`config.mk`:
```
export PLATFORM = ihp-sg13g2
export DESIGN_NAME = instruction_fetch
export DESIGN_NICKNAME = d
export VERILOG_FILES = /design/src/rtl/instruction_fetch.sv
export SDC_FILE = /design/constraint.sdc
export NUM_CORES = 1
export LEC_CHECK = 0
export BUFFER_PORTS_ARGS = -buffer_cell sg13g2_buf_2
export CELL_PAD_IN_SITES_DETAIL_PLACEMENT = 1
export CELL_PAD_IN_SITES_GLOBAL_PLACEMENT = 1
export CORE_MARGIN = 20
export CORE_UTILIZATION = 43
export DETAILED_ROUTE_END_ITERATION = 12
export PLACE_DENSITY = 0.81
export SYNTH_ARGS = -nofsm -noshare
export SYNTH_HDL_FRONTEND = slang
export SYNTH_SLANG_ARGS = --single-unit
export TNS_END_PERCENT = 10
```
`constraint.sdc`:
```
create_clock -name clock -period 1.5 [get_ports clock]
set_clock_uncertainty 0.15 [all_clocks]
set_input_delay 0.225 -clock clock [delete_from_list [all_inputs] [get_ports clock]]
set_output_delay 0.225 -clock clock [all_outputs]
set_load 0.02 [all_outputs]
```
`src/rtl/instruction_fetch.sv`:
```
// -----------------------------------------------------------------------------
// instruction_fetch
//
// Fetch stage of the 16-bit processor. Owns the PC, reads instruction words
// from instruction memory with a req/ack handshake, registers each word and
// hands it to decode with a valid/ready handshake.
//
// Handshakes:
//   imem side : imem_req is held high with a stable imem_addr until the cycle
//               in which imem_ack is seen. A request is never withdrawn except
//               by reset.
//   decode    : if_valid/instr/pc_out stay stable until the cycle where
//               if_valid && if_ready. The transfer happens on that rising edge.
//
// Ports:
//   clock, reset_n     clock; asynchronous active-low reset
//   imem_req/addr      instruction-memory read request and word address
//   imem_ack/rdata     memory response (rdata valid while ack=1)
//   if_valid/if_ready  handshake to decode
//   instr, opcode      registered instruction word and its top nibble
//   pc_out, pc_plus1   address of instr and that address + 1 (wraps)
//   redirect/_pc       one-cycle branch redirect and its target
//   halted             fetch stopped after delivering a HALT_OP instruction
//   fsm_state          debug view of the FSM (0=IDLE 1=REQ 2=HOLD 3=HALTED)
// -----------------------------------------------------------------------------
module instruction_fetch #(
    parameter int                ADDR_W   = 16,
    parameter int                DATA_W   = 16,
    parameter logic [ADDR_W-1:0] RESET_PC = '0,
    parameter logic [3:0]        HALT_OP  = 4'b1111
) (
    input  logic              clock,
    input  logic              reset_n,
    output logic              imem_req,
    output logic [ADDR_W-1:0] imem_addr,
    input  logic              imem_ack,
    input  logic [DATA_W-1:0] imem_rdata,
    output logic              if_valid,
    input  logic              if_ready,
    output logic [DATA_W-1:0] instr,
    output logic [3:0]        opcode,
    output logic [ADDR_W-1:0] pc_out,
    output logic [ADDR_W-1:0] pc_plus1,
    input  logic              redirect,
    input  logic [ADDR_W-1:0] redirect_pc,
    output logic              halted,
    output logic [1:0]        fsm_state
);

    typedef enum logic [1:0] {
        S_IDLE   = 2'd0,
        S_REQ    = 2'd1,
        S_HOLD   = 2'd2,
        S_HALTED = 2'd3
    } state_t;

    localparam logic [ADDR_W-1:0] PC_ONE = {{(ADDR_W-1){1'b0}}, 1'b1};

    state_t              state_q,    state_d;
    logic [ADDR_W-1:0]   fetch_pc_q, fetch_pc_d;
    logic [DATA_W-1:0]   instr_q,    instr_d;
    logic [ADDR_W-1:0]   pc_out_q,   pc_out_d;
    logic                valid_q,    valid_d;
    logic                halted_q,   halted_d;
    // A redirect seen while a request is outstanding cannot move imem_addr
    // (the request must stay stable), so the target is parked here until ack.
    logic                pend_q,     pend_d;
    logic [ADDR_W-1:0]   pend_pc_q,  pend_pc_d;

    always_ff @(posedge clock or negedge reset_n) begin
        if (!reset_n) begin
            state_q    <= S_IDLE;
            fetch_pc_q <= RESET_PC;
            instr_q    <= '0;
            pc_out_q   <= RESET_PC;
            valid_q    <= 1'b0;
            halted_q   <= 1'b0;
            pend_q     <= 1'b0;
            pend_pc_q  <= RESET_PC;
        end else begin
            state_q    <= state_d;
            fetch_pc_q <= fetch_pc_d;
            instr_q    <= instr_d;
            pc_out_q   <= pc_out_d;
            valid_q    <= valid_d;
            halted_q   <= halted_d;
            pend_q     <= pend_d;
            pend_pc_q  <= pend_pc_d;
        end
    end

    always_comb begin
        state_d    = state_q;
        fetch_pc_d = fetch_pc_q;
        instr_d    = instr_q;
        pc_out_d   = pc_out_q;
        valid_d    = valid_q;
        halted_d   = halted_q;
        pend_d     = pend_q;
        pend_pc_d  = pend_pc_q;

        case (state_q)
            S_IDLE: begin
                state_d = S_REQ;
                if (redirect) fetch_pc_d = redirect_pc;
            end

            S_REQ: begin
                if (imem_ack) begin
                    if (redirect) begin
                        // Same-cycle redirect beats any parked target.
                        fetch_pc_d = redirect_pc;
                        pend_d     = 1'b0;
                    end else if (pend_q) begin
                        fetch_pc_d = pend_pc_q;
                        pend_d     = 1'b0;
                    end else begin
                        instr_d  = imem_rdata;
                        pc_out_d = fetch_pc_q;
                        valid_d  = 1'b1;
                        state_d  = S_HOLD;
                    end
                end else if (redirect) begin
                    pend_d    = 1'b1;
                    pend_pc_d = redirect_pc;
                end
            end

            S_HOLD: begin
                if (redirect) begin
                    // Squash the held word even if decode is taking it now.
                    valid_d    = 1'b0;
                    fetch_pc_d = redirect_pc;
                    state_d    = S_REQ;
                end else if (if_ready) begin
                    valid_d = 1'b0;
                    if (instr_q[DATA_W-1 -: 4] == HALT_OP) begin
                        halted_d = 1'b1;
                        state_d  = S_HALTED;
                    end else begin
                        fetch_pc_d = pc_out_q + PC_ONE;
                        state_d    = S_REQ;
                    end
                end
            end

            S_HALTED: begin
                if (redirect) begin
                    halted_d   = 1'b0;
                    fetch_pc_d = redirect_pc;
                    state_d    = S_REQ;
                end
            end

            default: state_d = S_IDLE;
        endcase
    end

    // Request is decoded from the state register so an async reset drops it
    // immediately, without waiting for a clock edge.
    assign imem_req  = (state_q == S_REQ);
    assign imem_addr = fetch_pc_q;
    assign if_valid  = valid_q;
    assign instr     = instr_q;
    assign opcode    = instr_q[DATA_W-1 -: 4];
    assign pc_out    = pc_out_q;
    assign pc_plus1  = pc_out_q + PC_ONE;
    assign halted    = halted_q;
    assign fsm_state = state_q;

endmodule

```
=== Word-level counts from Yosys, hierarchy flattened ===
Cells that the tools add are included.

* $add $sub $neg: 1
* Bitwise gates (word level): 3
* Equality and inequality tests: 15
* Mux-type cells: 29
* Reduce and logical (&&, ||, !) cells: 12

{| class="wikitable"
|+ Operator list
! cell !! number
|-
| 16-bit 2-to-1 mux || 7
|-
| 16-bit one-hot mux with 3 select lines || 1
|-
| 5-bit AND reduction || 4
|-
| 16-bit by 1-bit adder with 16-bit output, second input constant || 1
|-
| 2-bit 2-to-1 mux || 7
|-
| 2-bit != test, second input constant || 6
|-
| 1-bit 2-to-1 mux || 11
|-
| 2-bit one-hot mux with 4 select lines || 1
|-
| 3-bit != test, second input constant || 2
|-
| 2-bit nonzero test || 3
|-
| 2-bit == test, second input constant || 2
|-
| 4-bit == test, second input constant || 1
|-
| 2-bit by 1-bit != test with 1-bit output, second input constant || 2
|-
| 1-bit one-hot mux with 2 select lines || 2
|-
| 4-bit AND reduction || 1
|-
| 3-bit by 1-bit != test with 1-bit output, second input constant || 1
|-
| 1-bit inverter || 3
|-
| 3-bit AND reduction || 1
|-
| 2-bit by 1-bit == test with 1-bit output, second input constant || 1
|-
| 2-bit zero test || 1
|-
| 2-bit AND reduction || 1
|-
| 2-bit OR reduction || 1
|}

* Output and inout port bits: 73
* Bits of input ports: 37
* Word-level logic and storage cells: 68
* Bits in registers: 69

=== Logic depth before layout (Yosys ltp) ===
Gate-level depths: netlist of run 1.

* Depth in word-level cells: 5
* Gate-level depth with buffers: 8
* Mapped depth without buffers: 5

=== Worst setup path after synthesis of run 1 ===
Ideal clock, no wire load.

* Path kind: register to register
* From: reg state_q[0] (netlist: fsm_state[0])
* To: reg fetch_pc_q[15] (netlist: imem_addr[15])
* Library setup time: 0.127 ns
* Data arrival time: 1.241 ns
* Required time: 1.223 ns
* Setup slack: -0.018 ns
* Stages on the path, launching flop included: 9
* Path through: dfrbpq_1 -> buf_8 -> nor2b_1 -> a22oi_1 -> a22oi_1 -> buf_2 -> buf_8 -> mux2_2 -> o21ai_1

{| class="wikitable"
|+ RTL lines
! element !! RTL line !! text
|-
| start, declared || 59 || <nowiki>state_t state_q, state_d;</nowiki>
|-
| start signal, assigned || 81 || <nowiki>state_q <= state_d;</nowiki>
|-
| 2-bit by 1-bit == test with 1-bit output (*) || -- ||
|-
| via imem_req || 34 || <nowiki>output logic imem_req,</nowiki>
|-
| 3-bit by 1-bit != test with 1-bit output (no source line) or 2-bit by 1-bit != test with 1-bit output (tied branches) || -- ||
|-
| 5-bit AND reduction (no source line) || -- ||
|-
| end signal, assigned || 82 || <nowiki>fetch_pc_q <= fetch_pc_d;</nowiki>
|-
| end, declared || 60 || <nowiki>logic [ADDR_W-1:0] fetch_pc_q, fetch_pc_d;</nowiki>
|}

Mark *: on every way through the listed nets, which the timed path passes. The rest lies on a longest branch.
A chain may end at the register's enable or synchronous reset.

=== Final worst setup path of run 1 ===
* From: reg pc_out_q[6] (netlist: pc_out[6])
* To: reg fetch_pc_q[14] (netlist: imem_addr[14])

* Longest elaborated chain between the ends: 5

{| class="wikitable"
|+ Ends and longest elaborated chain
! element !! RTL line !! text
|-
| start, declared || 62 || <nowiki>logic [ADDR_W-1:0] pc_out_q, pc_out_d;</nowiki>
|-
| start signal, assigned || 84 || <nowiki>pc_out_q <= pc_out_d;</nowiki>
|-
| 16-bit by 1-bit adder with 16-bit output || 141 || <nowiki>fetch_pc_d = pc_out_q + PC_ONE;</nowiki>
|-
| 16-bit 2-to-1 mux || 137 || <nowiki>if (instr_q[DATA_W-1 -: 4] == HALT_OP) begin</nowiki>
|-
| 16-bit 2-to-1 mux || 135 || <nowiki>end else if (if_ready) begin</nowiki>
|-
| 16-bit 2-to-1 mux || 130 || <nowiki>if (redirect) begin</nowiki>
|-
| 16-bit one-hot mux with 3 select lines || 102 || <nowiki>case (state_q)</nowiki>
|}

Every way passes these cells. The select of a mux whose other input is x is not followed.

==> results of run 1 <==
placed cells by master, fill, tap and decap left out, drive strengths merged:
cell           n
buf          199
dfrbpq        69
mux2          55
dlygate4sd3   35
o21ai         34
inv           30
nand2         22
nor2          22
a22oi         21
a21oi         16
and2          13
nand2b         9
a21o           8
nor2b          8
xor2           7
xnor2          7
nor3           6
nand3          4
and3           4
or2            4
nand4          3
nor4           3
a221oi         2
or3            1
nand3b         1
power by group through the flow:
stage	combinational, mW	sequential (mW)	clock, mW
after global placement	2.43	3.74	0
after global routing	2.92	3.86	1.50
after detailed placement	2.50	3.76	0
after floorplan	1.08	4.06	0
final	2.73	3.80	1.40
after CTS	2.61	3.75	1.37
final cells by class:
cell class              instances  area (um2)  area share [%]
clock buffers                  17         392            4.30
clock inverters                11        59.9           0.658
inverters                      19         103            1.14
multi-input cells             250        2940            32.3
flip-flops and latches         69        3390            37.3
repair buffers                217        2220            24.4
state kept, by name (all words and copies together) (netlist names):
name / count
if_valid: 1
fsm_state: 2
halted: 1
instr: 16
imem_addr: 16
pend_q: 1
pend_pc_q: 16
pc_out: 16
routing by layer:
metal	vias to the layer above	part of all wire [%]	global-route usage, %
Metal4	2	5.8	0.186
Metal5	-	0.0098	0
Metal2	1771	57	25.2
Metal3	142	37	12.7
Metal1	1747	-	-
through the flow:
step / std cells / TNS [ns] / power (mW)
2_1_floorplan: 364 / 0 / 5.14
3_3_place_gp: 506 / 0 / 6.18
3_5_place_dp: 506 / 0 / 6.26
5_1_grt: 583 / -5.11 / 8.28
4_1_cts: 578 / -2.41 / 7.72
6_report: 583 / -3.02 / 7.93
worst register-to-register path: stages, from the launching register on:
cell and delay [ns]:
dfrbpq_2 0.20, nand4_1 0.19, buf_2 0.16, nor4_2 0.20, xor2_1 0.17, buf_2 0.10, buf_1 0.07, buf_1 0.08
buf_1 0.08, buf_1 0.08, buf_1 0.07, buf_1 0.06, nor2_1 0.04, o21ai_1 0.09
cell families (layout without fill, tap and decap cells):
| kind of cell | Yosys count | after routing | share of synthesized area, % |
|---|---|---|---|
| flops | 69 | 69 | 50.4 |
| xor+xnor | 14 | 14 | 3.03 |
| buf+inv | 45 | 264 | 6.20 |
| compound gates | 81 | 81 | 12.1 |
| mux | 55 | 55 | 14.9 |
| simple gates | 100 | 100 | 13.3 |
worst min-delay path by stage:
stage / endpoint
after floorplan: pend_q
after global placement: halted
after detailed placement: pc_out[8]
after CTS: fsm_state[0]
after global routing: fsm_state[0]
final: fsm_state[0]
timing repair:
item                       4_1_cts  5_1_grt
hold endpoints to repair        36        0
cloned                           0        0
gates resized for setup          4       24
setup endpoints to repair       14       55
pin swaps                        6        9
hold buffers                    35        0
setup buffers                    9        5
==> qor.yml, run 1 <==
status: "finished, violations left"
violations: "fanout limit, setup timing"
wl_metal4_mm: 1.19
r2r-end: "imem_addr[14]"
finalWorstSetupSlack_ns: -0.354
setup_viol: 15
maxCapViolCount: 0
syn_nets: 401
antenna_found_initial: 0
cpMostUsedCell: "buf_1"
crit_start: "pc_out[6]"
cts-root-buf: "buf_4"
power.leakage_nw: 379
cp_cell_sequence: "nand4_1 > buf_2 > nor4_2 > xor2_1 > buf_2 > buf_1 > buf_1 > buf_1 > buf_1 > buf_1 > buf_1 > nor2_1 > o21ai_1"
criticalPathCategory: "flip-flop to flip-flop"
num_antenna_cells: 0
hold_violations: 0
wl_mm: 20.5
slew_headroom_pct: 88.9
wl_metal3_mm: 7.66
die_area_um2: 27200
arrival_ns: 1.90
place_hpwl_mm: 13.2
fin_crit_sh_pct: 124
fillers: 971
place_area_um2: 7870
power.density_nw_per_um2: 871
via_per_inst: 6.28
ioPinCount: 110
synth_top_area_share_pct: 50.4
wl_per_cell_um: 35.1
worst_path_max_delay_cell: "dfrbpq_2"
numCtsBuffers: 17
yosysTopAreaCell: "dfrbpq_1"
fmax_ghz: 0.539
fp.dieH_um: 165
cts.sinks: 69
hold_depth: 3
clock_latency_ns: 0.33
critical-path-top-delay-family: "buffers and inverters"
cp_max_fo: 6
row_count: 32
start_util_pct: 44.6
intPower_mw: 5.46
startpoint_type: "flip-flop"
synth_cells: 364
worstSetupEndpointType: "flip-flop"
pwr-share-clk_pct: 17.7
worstPathRequired_ns: 1.55
min_path_type: "input port to flip-flop"
yosysMostFrequentCell: "dfrbpq_1"
ff2ff_setup_slack_ns: -0.35
min-delay-start: "if_ready"
place_congestion: 0.515
slowest_delay_ns: 0.20
p_sw_mw: 2.47
rsz0062_at_grt: "true"
grt_max_degree: 17
tightest_slew_ns: 0.277
netlist_area_um2: 6700
synth-seq-area-share_pct: 50.4
crit_end: "imem_addr[14]"
yosys.cell_types.count: 34
clkSlewWorstSetupHoldPaths_ns: 0.04
irDropWorstVdd_uv: 14500
nWellTaps: 0
reg2regPathDepth: 13
ant_nets: 0
swShare_pct: 31.1
path_buf_inv: 8
nNetsFinal: 611
path_depth: 13
ys.flop_type: "dfrbpq_1"
synth_common_cells: "dfrbpq_1, mux2_1, o21ai_1"
design_area_um2: 9100
grt_first_pass_wirelength_mm: 27.2
worstReg2RegStart: "pc_out[6]"
wl_metal2_mm: 11.6
drt_pass1_iterations: 4
syn_area_per_cell_um2: 18.4
grt.total_usage_pct: 9.15
grt_pass1_vias: 3676
ys_seq_elements: 69
io_buffers: 109
synth_warnings: 1
dp_worst_setup_slack_ns: 0.00993
vias: 3662
timing.hold.ws_ns: 0.0182
route.detailed.drc: 0
grt_overflow_total: 0
clk_path_buf_depth: 2
share_seq_of_total_power_pct: 47.9
finalWorstPathRequiredPeriod_ns: 1.85
syn_to_final_growth_pct: 35.8
drive_gt1_share_pct: 29.3
drv_fanout: 1
drtIter0Drc: 243
fin_util_pct: 60.5
drv_slew: 0
die_x_um: 165
floorplan.core_area_um2: 15000
comb_power_share_pct: 34.4
htree_levels: 4
cts_tree: "done"
netlist_top_cells_area: "dfrbpq_1, mux2_1, o21ai_1"
Power figures use the tool's default switching activity.
==> inputs of run 2 (changes only) <==
==> config.mk (replaced) <==
export PLATFORM = ihp-sg13g2
export DESIGN_NAME = instruction_fetch
export DESIGN_NICKNAME = d
export VERILOG_FILES = /design/src/rtl/instruction_fetch.sv
export SDC_FILE = /design/constraint.sdc
export NUM_CORES = 1
export LEC_CHECK = 0
export CELL_PAD_IN_SITES_DETAIL_PLACEMENT = 1
export CELL_PAD_IN_SITES_GLOBAL_PLACEMENT = 2
export CORE_MARGIN = 20
export CORE_UTILIZATION = 41
export DETAILED_ROUTE_END_ITERATION = 12
export DONT_BUFFER_PORTS = 1
export PLACE_DENSITY = 0.8
export SYNTH_ARGS = -nofsm -noshare
export SYNTH_HDL_FRONTEND = slang
export SYNTH_SLANG_ARGS = --single-unit
export TNS_END_PERCENT = 10
==> run 2 against run 1 <==
Compared with the run above:
- the flow finishes with violations (hold timing, fanout limit, setup timing)
- critical endpoint is now pc_plus1[9]
- final area is 10% lower
- clock power hardly changed
- setup slack better by 0.16 ns
==> qor.yml, run 2 (synthesis results as in run 1) <==
status: "finished, violations left"
violations: "hold timing, fanout limit, setup timing"
path_buf_inv: 3  # -5
grt.total_usage_pct: 8.00  # -1.1 points
grt_pass1_vias: 3264  # -11%
antenna_found_initial: 0  # unchanged
final_cells: 484  # -17%
route.detailed.drc: 0  # unchanged
timing.hold.ws_ns: -0.154  # -0.172 ns
place_hpwl_mm: 11.5  # -13%
finalWorstPathRequiredPeriod_ns: 1.69  # -0.164 ns
grt_max_degree: 70  # +53
clkSlewWorstSetupHoldPaths_ns: 0.03  # about the same
cpMostUsedCell: "buf_4"
fp.dieH_um: 168  # +1.8%
setup_viol: 22  # +7
drive_gt1_share_pct: 12.4  # -17 points
seq_area_um2: 3380  # -0.27%
worst_path_max_delay_cell: "dfrbpq_2"
power.leakage_nw: 494  # +30%
path_depth: 7  # -6
drt_pass1_iterations: 4  # unchanged
clock_latency_ns: 0.33  # about the same
worstReg2RegStart: "pc_out[6]"
wl_per_cell_um: 34.9  # -0.68%
startpoint_type: "flip-flop"
via_per_inst: 6.28  # about the same
drv_fanout: 1  # unchanged
ant_nets: 0  # unchanged
irDropWorstVdd_uv: 9300  # -36%
fmax_ghz: 0.592  # +9.7%
hold_violations: 69  # +69
multiInputGateArea_um2: 2920  # -0.49%
final_cell_mix: "dfrbpq_1, mux2_1, buf_1"
vias: 3040  # -17%
place_congestion: 0.509  # -1.2%
cp_max_fo: 6  # unchanged
die_area_um2: 28200  # +3.7%
critical-path-top-delay-family: "simple AND/OR/NAND/NOR gates"
reg2regPathDepth: 9  # -4
numCtsBuffers: 17  # unchanged
clk_path_buf_depth: 2  # unchanged
fillers: 1058  # +9.0%
cts.sinks: 69  # unchanged
power.density_nw_per_um2: 887  # +1.8%
holdBufCountCts: 37  # +5.7%
ioPinCount: 110  # unchanged
r2r-end: "imem_addr[15]"
num_antenna_cells: 0  # unchanged
cts-root-buf: "buf_4"
htree_levels: 4  # unchanged
nWellTaps: 0  # unchanged
rsz0062_at_grt: "true"
worstPathRequired_ns: 1.12  # -0.43 ns
nNetsFinal: 512  # -16%
fin_crit_sh_pct: 113  # -11 points
maxCapViolCount: 0  # unchanged
min_path_type: "input port to async pin"
grt_first_pass_wirelength_mm: 24.8  # -8.8%
layout_commonest_cell: "dfrbpq_1"
slew_headroom_pct: 88.8  # -0.18 points
slowest_delay_ns: 0.19  # about the same
fin_setup_tns_ns: -2.44  # +0.581 ns
drv_slew: 0  # unchanged
syn_to_final_growth_pct: 22.1
drtIter0Drc: 97  # -60%
placed_cells: 407  # -20%
worstSetupEndpointType: "output pin"
cts_tree: "done"
ff2ff_setup_slack_ns: 0.07  # +0.42 ns
finalWorstSetupSlack_ns: -0.190  # +0.164 ns
wl_mm: 16.9  # -18%
arrival_ns: 1.31  # -0.59 ns
floorplan.core_area_um2: 15900  # +5.9%
criticalPathCategory: "flip-flop to output pin"
grt_overflow_total: 0  # unchanged
tightest_slew_ns: 0.282  # +0.00457 ns
die_x_um: 168  # +1.8%
io_buffers: 0  # -100%
start_util_pct: 42.1  # -2.5 points
cp_cell_sequence: "nand4_1 > buf_4 > buf_4 > or2_2 > nor2_2 > xor2_1 > buf_2"
row_count: 33  # +3.1%
-- run 2: changes by cell type in the layout (fill, tap and decap cells not counted), moves of 2 or more --
| cell | previous run | this run |
|---|---|---|
| buf_2 | 124 | 21 |
| buf_1 | 49 | 52 |
| dfrbpq_2 | 7 | 2 |
| dfrbpq_1 | 62 | 67 |
| nor3_1 | 3 | 5 |
| nor3_2 | 3 | 1 |
| dlygate4sd3_1 | 35 | 37 |
-- run 2: power by group --
| group | switching (mW) | total (mW) | internal (mW) |
|---|---|---|---|
| combinational | 1.06 | 1.93 | 0.867 |
| sequential | 0.533 | 3.95 | 3.42 |
| clock | 0.552 | 1.38 | 0.825 |
| total | 2.15 | 7.26 | 5.11 |
-- run 2: stage by stage --
step                worst slack, ns  hold WS, ns  area, um2  util, %  power [mW]
floorplan                    0.0543        0.137       6710        -        5.14
global placement             0.0965        0.146       6990     43.9        5.74
detailed placement           0.0595        0.156       6990     43.9        5.79
CTS                          -0.228       -0.127       8110     50.9        7.29
global route                 -0.295       -0.145       8190     51.4        7.62
finish                       -0.190       -0.154       8190     51.4        7.26
-- run 2: worst max-delay path by stage --
stage,from,end
after floorplan,pc_out[5],imem_addr[14]
after global placement,pc_out[3],pc_plus1[9]
after detailed placement,pc_out[2],pc_plus1[9]
after CTS,pc_out[3],pc_plus1[15]
after global routing,pc_out[2],pc_plus1[12]
final,pc_out[2],pc_plus1[9]
-- run 2: routing by layer --
metal   wire (um)  track usage [%]  up-vias
Metal5          0                0        -
Metal4        195                0        0
Metal3       7330             12.5       36
Metal2       9350             20.5     1449
Metal1          -                -     1555
-- run 2: repair_timing --
action                                 CTS  global route
endpoints found under the hold margin  120            69
setup endpoints to repair               16            33
gates resized for setup                 11             8
setup buffers                            6             2
pin swaps                                3             5
-- run 2: final cells by class --
type	instances	area share, %
Clock buffer	17	4.79
Clock inverter	11	0.731
Inverter	19	1.26
Multi-Input combinational cell	250	35.7
Sequential cell	69	41.3
Timing Repair Buffer	118	16.2
